==> config.mk <==
export PLATFORM = asap7
export DESIGN_NAME = cacheline_adaptor
export DESIGN_NICKNAME = d
export VERILOG_FILES = /design/src/rtl/cacheline_adaptor.sv
export SDC_FILE = /design/constraint.sdc
export NUM_CORES = 1
export LEC_CHECK = 0
export BUFFER_PORTS_ARGS = -buffer_cell BUFx2_ASAP7_75t_R
export CORE_MARGIN = 2
export CORE_UTILIZATION = 35
export CORNER = BC
export DETAILED_ROUTE_END_ITERATION = 10
export RECOVER_POWER = 25
export SETUP_SLACK_MARGIN = 30.0
export SLEW_MARGIN = 20
export SYNTH_ARGS = -nofsm -noshare
export SYNTH_HDL_FRONTEND = slang
export SYNTH_SLANG_ARGS = --single-unit
==> constraint.sdc <==
# times in ps, capacitances in fF
create_clock -name clk -period 536 [get_ports clk]
set_clock_uncertainty 15 [all_clocks]
set_input_delay 26.8 -clock clk [delete_from_list [all_inputs] [get_ports clk]]
set_output_delay 26.8 -clock clk [all_outputs]
set_load 0.5 [all_outputs]
==> src/rtl/cacheline_adaptor.sv <==
// Bridges a 256-bit cache line port to a 64-bit, 4-beat burst memory port.
// Handles line fills (read) and writebacks (write); one resp_o pulse per line.
module cacheline_adaptor #(
  parameter int unsigned ADDR_W  = 32,
  parameter int unsigned BURST_W = 64,
  parameter int unsigned BEATS   = 4
) (
  input  logic                       clk,
  input  logic                       rst,
  input  logic [ADDR_W-1:0]          address_i,
  input  logic                       read_i,
  input  logic                       write_i,
  input  logic [BURST_W*BEATS-1:0]   line_i,
  output logic [BURST_W*BEATS-1:0]   line_o,
  output logic                       resp_o,
  output logic [ADDR_W-1:0]          address_o,
  output logic                       read_o,
  output logic                       write_o,
  input  logic [BURST_W-1:0]         burst_i,
  output logic [BURST_W-1:0]         burst_o,
  input  logic                       resp_i
);

  localparam int unsigned LineW = BURST_W * BEATS;
  localparam int unsigned CntW  = $clog2(BEATS);
  localparam int unsigned OffW  = $clog2(LineW / 8);
  localparam logic [ADDR_W-1:0] OffMask = ADDR_W'((1 << OffW) - 1);
  localparam logic [CntW-1:0]   LastBeat = CntW'(BEATS - 1);

  typedef enum logic [1:0] {StIdle, StRead, StWrite, StDone} state_e;

  state_e              state_q, state_d;
  logic [CntW-1:0]     cnt_q, cnt_d, cnt_nxt;
  logic [LineW-1:0]    line_q, line_d;
  logic [LineW-1:0]    wline_q, wline_d;
  logic [ADDR_W-1:0]   addr_q, addr_d;
  logic [BURST_W-1:0]  burst_q, burst_d;
  logic                read_q, read_d;
  logic                write_q, write_d;
  logic                resp_q, resp_d;

  assign cnt_nxt = cnt_q + 1'b1;

  always_comb begin
    state_d = state_q;
    cnt_d   = cnt_q;
    line_d  = line_q;
    wline_d = wline_q;
    addr_d  = addr_q;
    burst_d = burst_q;
    read_d  = read_q;
    write_d = write_q;
    resp_d  = 1'b0;

    unique case (state_q)
      StIdle: begin
        // Writeback wins over fill when both are requested.
        if (write_i) begin
          wline_d = line_i;
          addr_d  = address_i & ~OffMask;
          cnt_d   = '0;
          burst_d = line_i[BURST_W-1:0];
          write_d = 1'b1;
          state_d = StWrite;
        end else if (read_i) begin
          addr_d  = address_i & ~OffMask;
          cnt_d   = '0;
          read_d  = 1'b1;
          state_d = StRead;
        end
      end
      StRead: begin
        if (resp_i) begin
          line_d[int'(cnt_q)*BURST_W +: BURST_W] = burst_i;
          if (cnt_q == LastBeat) begin
            cnt_d   = '0;
            read_d  = 1'b0;
            resp_d  = 1'b1;
            state_d = StDone;
          end else begin
            cnt_d = cnt_nxt;
          end
        end
      end
      StWrite: begin
        if (resp_i) begin
          if (cnt_q == LastBeat) begin
            cnt_d   = '0;
            write_d = 1'b0;
            resp_d  = 1'b1;
            state_d = StDone;
          end else begin
            cnt_d   = cnt_nxt;
            burst_d = wline_q[int'(cnt_nxt)*BURST_W +: BURST_W];
          end
        end
      end
      StDone: begin
        state_d = StIdle;
      end
      default: begin
        state_d = StIdle;
      end
    endcase
  end

  always_ff @(posedge clk or negedge rst) begin
    if (!rst) begin
      state_q <= StIdle;
      cnt_q   <= '0;
      line_q  <= '0;
      wline_q <= '0;
      addr_q  <= '0;
      burst_q <= '0;
      read_q  <= 1'b0;
      write_q <= 1'b0;
      resp_q  <= 1'b0;
    end else begin
      state_q <= state_d;
      cnt_q   <= cnt_d;
      line_q  <= line_d;
      wline_q <= wline_d;
      addr_q  <= addr_d;
      burst_q <= burst_d;
      read_q  <= read_d;
      write_q <= write_d;
      resp_q  <= resp_d;
    end
  end

  assign line_o    = line_q;
  assign resp_o    = resp_q;
  assign address_o = addr_q;
  assign read_o    = read_q;
  assign write_o   = write_q;
  assign burst_o   = burst_q;

endmodule

# Word level (Yosys, flattened, before mapping)
# Index checks and enable logic that the tools add are counted.
word_totals:
  input_bits: 357
  out_inout_bits: 355
  reg_bits: 615
  elab_cells: 70
op_classes:
  eq_ne: 15
  muxes: 27
  n_shift: 3
  add_sub_neg: 2
  n_reduce_logical: 14
op_table:
  columns: ["cell", "count"]
  rows:
  - ["$bwmux 256", 1]
  - ["$shift 64x34->256 const A", 1]
  - ["$shiftx 256x9->64", 1]
  - ["$shiftx 64x34->256", 1]
  - ["$mux 64", 3]
  - ["$pmux 64 s2", 1]
  - ["$mux 32", 2]
  - ["$neg 8->34", 1]
  - ["$mux 2", 8]
  - ["$ne 2x2->1 const B", 8]
  - ["$mux 1", 8]
  - ["$reduce_and 4->1", 2]
  - ["$reduce_bool 2->1", 4]
  - ["$eq 2x2->1 const B", 3]
  - ["$pmux 2 s3", 1]
  - ["$reduce_and 2->1", 3]
  - ["$reduce_and 3->1", 2]
  - ["$reduce_and 5->1", 1]
  - ["$ne 2x1->1 const B", 2]
  - ["$pmux 1 s2", 2]
  - ["$pmux 2 s2", 1]
  - ["$ne 3x3->1 const B", 1]
  - ["$add 2x1->2 const B", 1]
  - ["$eq 2x1->1 const B", 1]
  - ["other kinds (2)", 2]

# Depth between registers and ports, before layout
# Gate-level depths: netlist (run 1).
depth:
  depth_word: 5
  mapped_depth: 7
  depth_no_buf: 4

# Worst setup path after synthesis (run 1)
# Ideal clock, no wire load.
synth_path:
  kind: "register -> register"
  start: "register cnt_q[1]"
  end: "register line_q[10] (netlist: line_o[10])"
  setup_slack_ps: 325.1
  period_less_slack_ps: 210.9
  path_buffers: 3
  required_ps: 506.4
  path_stages_with_launch: 8
  setup_ps: 14.6
  arrival_ps: 181.2
  cell_sequence: "DFFASRHQNx1 INVx2 BUFx3 OR5x1 BUFx6f BUFx12f NAND2x1 OA21x2"
synth_between:
  elab_chain_len: 3
  elab_cells_between_ends: 4
  cone_classes: "1 x add/sub; 2 x shift; 1 x mux"
synth_lines:
  columns: ["element", "line", "rtl"]
  rows:
  - ["from (decl)", "33", "logic [CntW-1:0] cnt_q, cnt_d, cnt_nxt;"]
  - ["from (signal assigned)", "120", "cnt_q <= cnt_d;"]
  - ["$neg 8->34 (*)", "74", "line_d[int'(cnt_q)*BURST_W +: BURST_W] = burst_i;"]
  - ["$shiftx 64x34->256 or $shift 64x34->256 (tied branches)", "74", null]
  - ["$bwmux 256 (*)", "74", null]
  - ["to (signal assigned)", "121", "line_q <= line_d;"]
  - ["to (decl)", "34", "logic [LineW-1:0] line_q, line_d;"]
# Mark *: on every way between the ends. The rest lies on a longest branch, timed or not.
# A chain may end at the register's enable or synchronous reset.

# Worst setup path in the final report (run 1)
layout_path:
  start: "register state_q[1]"
  end: "register wline_q[128]"
layout_between:
  elab_chain_len: 2
layout_lines:
  columns: ["element", "line", "rtl"]
  rows:
  - ["from (decl)", "32", "state_e state_q, state_d;"]
  - ["from (signal assigned)", "109", "state_q <= StIdle;"]
  - ["from (signal assigned)", "119", "state_q <= state_d;"]
  - ["$logic_not 2->1", "55", "unique case (state_q)"]
  - ["$reduce_and 2->1 (no line)", null, null]
  - ["to (signal assigned)", "122", "wline_q <= wline_d;"]
  - ["to (decl)", "35", "logic [LineW-1:0] wline_q, wline_d;"]
# Every way passes these cells.

==> results of run 1 <==
[worst paths after layout]
kind                             from      endpoint  cells after the start  slack [ps]
setup / recovery           state_q[1]  wline_q[128]                      6         119
min in group asynchronous         rst   wline_q[68]                      5          31
hold reg to reg            line_o[33]    line_o[33]                      2          33
setup reg to reg           state_q[1]  wline_q[128]                      6         119
hold / removal             line_i[48]   burst_o[48]                      6           6
max in group asynchronous         rst   wline_q[31]                      6         325
[power by group]
part | internal [W] | total (W) | switching (W)
combinational | 0.00263 | 0.00454 | 0.00191
sequential | 0.00286 | 0.00337 | 0.000507
clock | 0.000723 | 0.00137 | 0.000643
total | 0.00621 | 0.00927 | 0.00306
[critical path, cell delays in order, from the launching register on]
cell and delay [ps]:
DFFASRHQNx1 73, INVx2 51, OR3x4 72, BUFx16f 38, BUFx3 43, AO21x1 22, BUFx2 14
[kinds of logic (layout without fill, tap and decap cells)]
kind of cell / Yosys count / count (layout) / share of synthesized area [%]
AOI/OAI and AO/OA: 778 / 778 / 18.60
xor gates and xnor gates: 1 / 1 / 0.03849
buffers and inverters: 687 / 3032 / 9.274
DFF: 610 / 610 / 55.50
other: 2 / 615 / 0.02100
and+or+nand+nor: 780 / 780 / 16.57
[layer usage]
metal / up-vias / routed length [um]
M7: - / 0
M6: 0 / 4
M5: 4 / 512
M4: 422 / 2272
M3: 3430 / 6644
M2: 21140 / 4918
M1: 14308 / -
[per-stage QoR]
stage          hold slack (ps)  area, um2
3_5_place_dp             20.94      492.1
5_1_grt                -0.3307      635.1
3_3_place_gp             23.48      492.1
2_1_floorplan           -5.104      443.5
6_report                 5.690      635.1
4_1_cts                 -48.27      571.2
[cell type report]
type / count / area (um2)
clock buffers: 51 / 13.54
clock inverters: 10 / 1.239
fillers: 5653 / 544.4
inverters: 485 / 21.26
multi-input cells: 1559 / 147.1
flip-flops and latches: 610 / 231.2
well taps: 318 / 9.273
tie cells: 615 / 26.90
repair buffers: 2486 / 184.5
[placed cells by master, fill, tap and decap left out, types with 7 or more instances in the layout]
cell            n
AND2x2        130
AND3x1         32
AO21x1        481
AO22x1          8
AO22x2         56
BUFx12          7
BUFx16f        37
BUFx2        2451
BUFx3          14
BUFx6f         17
BUFx8          10
DFFASRHQNx1   610
INVx1         482
NAND2x1       165
NOR2x1        377
OA211x2       164
OA21x2         67
OR3x1          35
OR4x1          29
TIEHIx1       610
[registers in the layout, summed over array words and instances, names as in the netlist]
signal	flops
line_o	256
read_o	1
cnt_q	2
resp_o	1
write_o	1
wline_q	256
burst_o	64
state_q	2
address_o	27
==> flow_summary.toml, run 1 <==
[global_routing]
grt_util_m4_pct = 4.782
grt_busiest_layer = "M2"
grt_max_degree = 128
grtUsagem3_pct = 19.36
track_usage_pct = 10.30
grtUsagem2_pct = 24.36
grt_pass1_vias = 30736
gr-total-overflow = 0
grt_pass1_wl_um = 19140

[worst_setup_path]
worstSetupEndpointType = "flop"
required_ps = 588
critPathKind = "reg2reg"
cp.arrival_ps = 469
startpoint_type = "flop"
cp_max_fo = 45

[die]
ioPinCount = 712
initial_core_util_pct = 35.32
dieHeight_um = 38.50
coreArea_mm2 = 0.001180
die_w_um = 38.50
die_area_mm2 = 0.001482
rows = 127

[routing]
routed_via_density = 6.408
vias = 39304
first_pass_iters = 4
drc_errors = 0
drt_iter0_drc = 1077
post_drt_wl_per_cell_um = 2.340
wl_um = 14350
postRouteAntennaNets = 0

[synth]
synth_top_area_cell = "DFFASRHQNx1"
ys_types = 29
yosys_warnings = 1
ys_async_sr_fraction_pct = 100.0
synth_area_um2 = 416.6
yosysTopAreaCellShare_pct = 55.50
synth_ff_type = "DFFASRHQNx1"
synth_most_common_cell = "DFFASRHQNx1"
synth.area.top_cells = "DFFASRHQNx1 56%, AO21x1 10%, NOR2x1 7.9%, INVx1 5.1%, OA211x2 4.6%"
ys_seq_elements = 610
seq_area_frac_synth_pct = 55.50
synth_common_cells = "610 x DFFASRHQNx1, 483 x INVx1, 481 x AO21x1"
synthCells = 2858
syn_avg_cell_area_um2 = 0.1458

[timing]
period_needed_ps = 416.9
max_freq_mhz = 2399
slew_violations = 196
worstMarginPinSlew_ps = 374.6
setup_viol = 0
grt_setup_unrepaired = "false"
post-route-period-util_pct = 77.78
hold_viol = 0
finalWorstSetupSlack_ps = 119.1
fin_setup_tns_ps = 0
max-slew-margin-rel_pct = -17.06

[final_layout]
drive_above_1_share_pct = 51.20
fin_nets = 6149
diodes = 0
fin_util_pct = 53.84
area_growth_pct = 52.43
fin_cells = 6134

[placed_design]
gp_routability_congestion = 0.5731
post-place-ws_ps = 183.1
port_buffers = 701
hpwl_um = 8727
dp_cells = 4329

[power_and_ir_drop]
totalPowerFinal_w = 0.009268
leakage_nw = 337.5
peakVddDrop_uv = 4835
power.density_mw_per_mm2 = 14590

[cts]
cts_made_buffers = 35
cts_setup_buffers = 0
h-tree-depth = 2
clk_pin_slew_worst_paths_ps = 16
clkSinkCount = 610
clock_path_buffers = 3
clockRootBuffer = "BUFx8"
cts_tree = "built"
clock_latency_ps = 75
cts_hold_buf = 881

[flow_run]
maxCapViolCount = 0

[status]
violations = "max-slew violations"
status = "finished, violations left"

[hold_path]
hp-class = "in2reg"
No activity file was read; power rests on OpenSTA's default activity.
==> run 2: changes to the inputs <==
==> constraint.sdc (replaced) <==
# times in ps, capacitances in fF
create_clock -name clk -period 420 [get_ports clk]
set_clock_uncertainty 15 [all_clocks]
set_input_delay 21 -clock clk [delete_from_list [all_inputs] [get_ports clk]]
set_output_delay 21 -clock clk [all_outputs]
set_load 0.5 [all_outputs]
==> flow_summary.toml, run 2 (synthesis gave the netlist of run 1 again) <==
[status]
status = "finished clean"

[worst_setup_path]
cp_num_cells = 6
worstSetupEndpointType = "flop"
critPathKind = "reg2reg"
crit_path_end = "line_o[53]"
slowest_delay_ps = 94
critical_path.slowest_cell = "DFFASRHQNx1"
ff2ff_setup_slack_ps = 80
startpoint = "cnt_q[1]"
r2r_end = "line_o[53]"
crit_buf_inv = 3
path_delay_family = "flip-flops"
path_cells = "INVx2 > OR5x2 > BUFx24 > NAND2x1 > OA21x2 > BUFx2"
cp.arrival_ps = 387
startpoint_type = "flop"
ff2ff_path_depth = 6
reg2reg_from = "cnt_q[1]"
required_ps = 467
cp_max_fo = 64

[routing]
vias = 40821
drt_iter0_drc = 943
routed_via_density = 6.416
post_drt_wl_per_cell_um = 2.356
wl_m2_um = 5058
postRouteAntennaNets = 0
m4WireLength_um = 2328
dr.max_layer_used = "M7"
drc_errors = 0
wl_um = 14990
wl_m3_um = 6949
first_pass_iters = 4

[timing]
finalWorstSetupSlack_ps = 79.92
grt_setup_unrepaired = "false"
post-route-period-util_pct = 80.97
period_needed_ps = 340.1
fin_setup_tns_ps = 0
hold_viol = 0
max_freq_mhz = 2941
setup_viol = 0
max-slew-margin-rel_pct = 3.163
slew_violations = 0
worstMarginPinSlew_ps = 309.9

[global_routing]
track_usage_pct = 10.28
grt_pass1_vias = 31220
grt_max_degree = 103
grt_pass1_wl_um = 19110
gr-total-overflow = 0

[placed_design]
post-place-ws_ps = 110.6
gp_routability_congestion = 0.5731
placed_area_um2 = 493.9
port_buffers = 701
hpwl_um = 8860

[power_and_ir_drop]
peakVddDrop_uv = 5413
pwr-share-clk_pct = 14.6
seq_power_share_pct = 36.1
power.density_mw_per_mm2 = 18270
leakage_nw = 347.0
p_switching_w = 0.003960
p_int_w = 0.007932
power_frac_comb_pct = 49.3
netSwitchingFraction_pct = 33.30

[final_layout]
fillers = 5510
area_growth_pct = 56.24
fin_nets = 6373
drive_above_1_share_pct = 53.04
fin_area_um2 = 651.0
final_cell_mix = "2667 x BUFx2, 610 x DFFASRHQNx1, 610 x TIEHIx1, 482 x INVx1, 481 x AO21x1"
layout_commonest_cell = "BUFx2"
diodes = 0

[cts]
cts_tree = "built"
cts_made_buffers = 36
clock_latency_ps = 75
cts_setup_buffers = 0
clk_pin_slew_worst_paths_ps = 18
clkSinkCount = 610
cts_hold_buf = 886
clock_path_buffers = 3
clockRootBuffer = "BUFx8"
h-tree-depth = 2

[hold_path]
hold_path_startpoint = "line_i[37]"
holdPathStages = 7
hp-class = "in2reg"

[die]
die_w_um = 38.50
initial_core_util_pct = 35.32
dieHeight_um = 38.50
ioPinCount = 712
coreArea_mm2 = 0.001180
rows = 127
die_area_mm2 = 0.001482

[flow_run]
maxCapViolCount = 0
==> run 2: cell count changes in the layout (fill, tap and decap cells not counted), sizes merged <==
| cell | delta |
|---|---|
| INV | +2 |
| CKINVDC | +1 |
| BUF | +225 |
==> run 2: per-stage QoR <==
stage | util (%) | hold WS [ps] | cells | total power, W
3_5_place_dp | 41.87 | 16.62 | 4348 | 0.008946
6_report | 55.19 | 2.324 | 6362 | 0.01189
5_1_grt | 55.19 | -0.9124 | 6362 | 0.01225
3_3_place_gp | 41.87 | 19.04 | 4348 | 0.008915
2_1_floorplan | - | -10.90 | 3471 | 0.007736
4_1_cts | 48.64 | -55.25 | 5300 | 0.01124
==> run 2: tightest hold or removal path, delay by kind of cell <==
family / cells / cell delay [ps]
buffers and inverters: 6 / 73
AOI/OAI and AO/OA: 1 / 14
==> run 2: area by class of cell <==
class	instances	area [um2]	area share (%)
clock buffer	53	13.36	2.052
clock inverter	13	1.706	0.2620
inverter	485	21.26	3.266
multi-input combinational	1559	147.1	22.60
sequential	610	231.2	35.52
tap	318	9.273	1.424
tie	615	26.90	4.132
timing repair buffer	2709	200.1	30.74
==> run 2: power groups by stage <==
| stage | clock network (W) | registers (W) | logic, W |
|---|---|---|---|
| final | 0.00173 | 0.00430 | 0.00586 |
| after global routing | 0.00181 | 0.00434 | 0.00610 |
| after CTS | 0.00175 | 0.00428 | 0.00522 |
| after detailed placement | 0 | 0.00432 | 0.00463 |
| after global placement | 0 | 0.00432 | 0.00460 |
| after floorplan | 0 | 0.00424 | 0.00350 |
==> run 2: how the worst min path moves through the flow <==
| stage | end | slack, ps |
|---|---|---|
| after floorplan | address_o[10] | -11 |
| after global placement | line_o[179] | 19 |
| after detailed placement | line_o[179] | 17 |
| after CTS | wline_q[215] | -55 |
| after global routing | wline_q[245] | -0.9 |
| final | wline_q[37] | 2 |
==> run 2: per-layer routing <==
layer,vias up,track usage (%)
M7,-,0
M6,6,0
M5,16,2.677
M4,486,5.089
M3,3521,19.06
M2,22032,24.00
M1,14760,-
==> run 3: changes to the inputs <==
==> constraint.sdc (replaced) <==
# times in ps, capacitances in fF
create_clock -name clk -period 310 [get_ports clk]
set_clock_uncertainty 15 [all_clocks]
set_input_delay 15.5 -clock clk [delete_from_list [all_inputs] [get_ports clk]]
set_output_delay 15.5 -clock clk [all_outputs]
set_load 0.5 [all_outputs]
==> flow_summary.toml, run 3 (synthesis gave the netlist of run 1 again) <==
[cts]
clk_pin_slew_worst_paths_ps = 24
clkSinkCount = 610
h-tree-depth = 2
clock_path_buffers = 3
cts_tree = "built"
cts_made_buffers = 35
clockRootBuffer = "BUFx8"
clock_latency_ps = 79

[global_routing]
grt_pass1_wl_um = 19440
grt_pass1_vias = 31171
grt_max_degree = 81
gr-total-overflow = 0
track_usage_pct = 10.52

[timing]
hold_viol = 47
setup_viol = 0
worstMarginPinSlew_ps = 282.8
whs_ps = -30.84
post-route-period-util_pct = 91.73
max-slew-margin-rel_pct = 11.63
finalWorstSetupSlack_ps = 25.62
period_needed_ps = 284.4
fin_setup_tns_ps = 0
grt_setup_unrepaired = "false"
slew_violations = 0
max_freq_mhz = 3516

[placed_design]
post-place-ws_ps = 57.71
gp_routability_congestion = 0.5747
placed_area_um2 = 496.8
hpwl_um = 9067
dp_cells = 4363
port_buffers = 701

[routing]
post_drt_wl_per_cell_um = 2.388
routed_via_density = 6.418
first_pass_iters = 4
drt_iter0_drc = 780
postRouteAntennaNets = 0
vias = 40981
drc_errors = 0
wl_um = 15250

[worst_setup_path]
critPathKind = "reg2reg"
worstSetupEndpointType = "flop"
cp_num_cells = 7
reg2reg_from = "cnt_q[0]"
cp.arrival_ps = 325
ff2ff_setup_slack_ps = 26
slowest_delay_ps = 56
ff2ff_path_depth = 7
path_cells = "BUFx6f > BUFx6f > BUFx6f > NAND2x1 > OA211x2 > OR3x1 > AO22x1"
path_delay_family = "buffers and inverters"
crit_buf_inv = 3
cp_max_fo = 59
startpoint = "cnt_q[0]"
r2r_end = "burst_o[8]"
startpoint_type = "flop"
required_ps = 351
critical_path.slowest_cell = "DFFASRHQNx1"
critPathMostFrequentCell = "BUFx6f"
crit_path_end = "burst_o[8]"

[power_and_ir_drop]
pwr-share-clk_pct = 14.5
power_frac_comb_pct = 49.0
power.density_mw_per_mm2 = 24300
p_switching_w = 0.005327
netSwitchingFraction_pct = 33.53
leakage_nw = 349.4
peakVddDrop_uv = 7276
seq_power_share_pct = 36.5
p_int_w = 0.01056

[hold_path]
hp-class = "in2reg"

[final_layout]
multiInputGateArea_um2 = 147.2
drive_above_1_share_pct = 53.24
diodes = 0
fin_area_um2 = 653.9
final_cell_mix = "2669 x BUFx2, 610 x DFFASRHQNx1, 610 x TIEHIx1, 482 x INVx1, 481 x AO21x1"
seq_area_um2 = 231.2
fin_nets = 6399
layout_commonest_cell = "BUFx2"
fillers = 5504
fin_cells = 6385
area_growth_pct = 56.94

[status]
status = "finished, violations left"
violations = "negative hold slack"

[die]
die_w_um = 38.50
ioPinCount = 712
initial_core_util_pct = 35.32
rows = 127
dieHeight_um = 38.50
die_area_mm2 = 0.001482
coreArea_mm2 = 0.001180

[flow_run]
maxCapViolCount = 0
==> run 3: tightest hold or removal path: stages <==
cell	delay, ps
BUFx2	11
BUFx2	12
BUFx2	12
AND2x2	14
AO21x1	13
==> run 3: layout make-up <==
| type | instances | share of cell area [%] |
|---|---|---|
| multi-input cells | 1559 | 22.51 |
| repair buffers | 2736 | 31.16 |
| inverters | 485 | 3.251 |
| clock inverters | 14 | 0.2431 |
| clock buffers | 48 | 1.942 |
| well taps | 318 | 1.418 |
| tie cells | 615 | 4.114 |
| flip-flops and latches | 610 | 35.37 |
==> run 3: power by group through the flow <==
stage / combinational [W] / sequential (W) / clock, W
final: 0.00779 / 0.00580 / 0.00230
after floorplan: 0.00474 / 0.00574 / 0
after global routing: 0.00812 / 0.00586 / 0.00240
after detailed placement: 0.00633 / 0.00584 / 0
after global placement: 0.00629 / 0.00583 / 0
after CTS: 0.00707 / 0.00578 / 0.00231
==> run 3: repair_timing <==
item	in CTS	in global routing
setup buffers	0	7
gates resized for setup	0	1
hold buffers	886	1065
setup endpoints to repair	0	5
hold endpoints to repair	1036	380
==> run 3: metal layers <==
metal / share of wire [%] / wire [um] / global-route usage, % / up-vias
M7: 0 / 0 / 0 / -
M6: 0 / 0 / 0 / 0
M5: 4.0 / 616 / 2.605 / 6
M4: 16 / 2409 / 5.246 / 470
M3: 47 / 7199 / 19.85 / 3723
M2: 33 / 5025 / 24.21 / 21973
M1: - / - / - / 14809
==> run 3: metrics by stage <==
step                      utilization (%)  power [W]  hold slack (ps)
after floorplan                         -    0.01048           -16.40
after global placement              42.12    0.01212            5.690
final                               55.43    0.01589           -30.84
after CTS                           48.81    0.01516           -61.36
after global routing                55.43    0.01637           -32.71
after detailed placement            42.12    0.01217            7.787
==> run 3: how the worst min path moves through the flow <==
stage | start | to | cells past startpoint
2_1_floorplan | rst | address_o[10] | 0
3_3_place_gp | rst | line_o[243] | 1
3_5_place_dp | rst | line_o[115] | 1
4_1_cts | line_i[161] | wline_q[161] | 3
5_1_grt | line_i[150] | wline_q[150] | 5
6_report | line_i[198] | wline_q[198] | 5
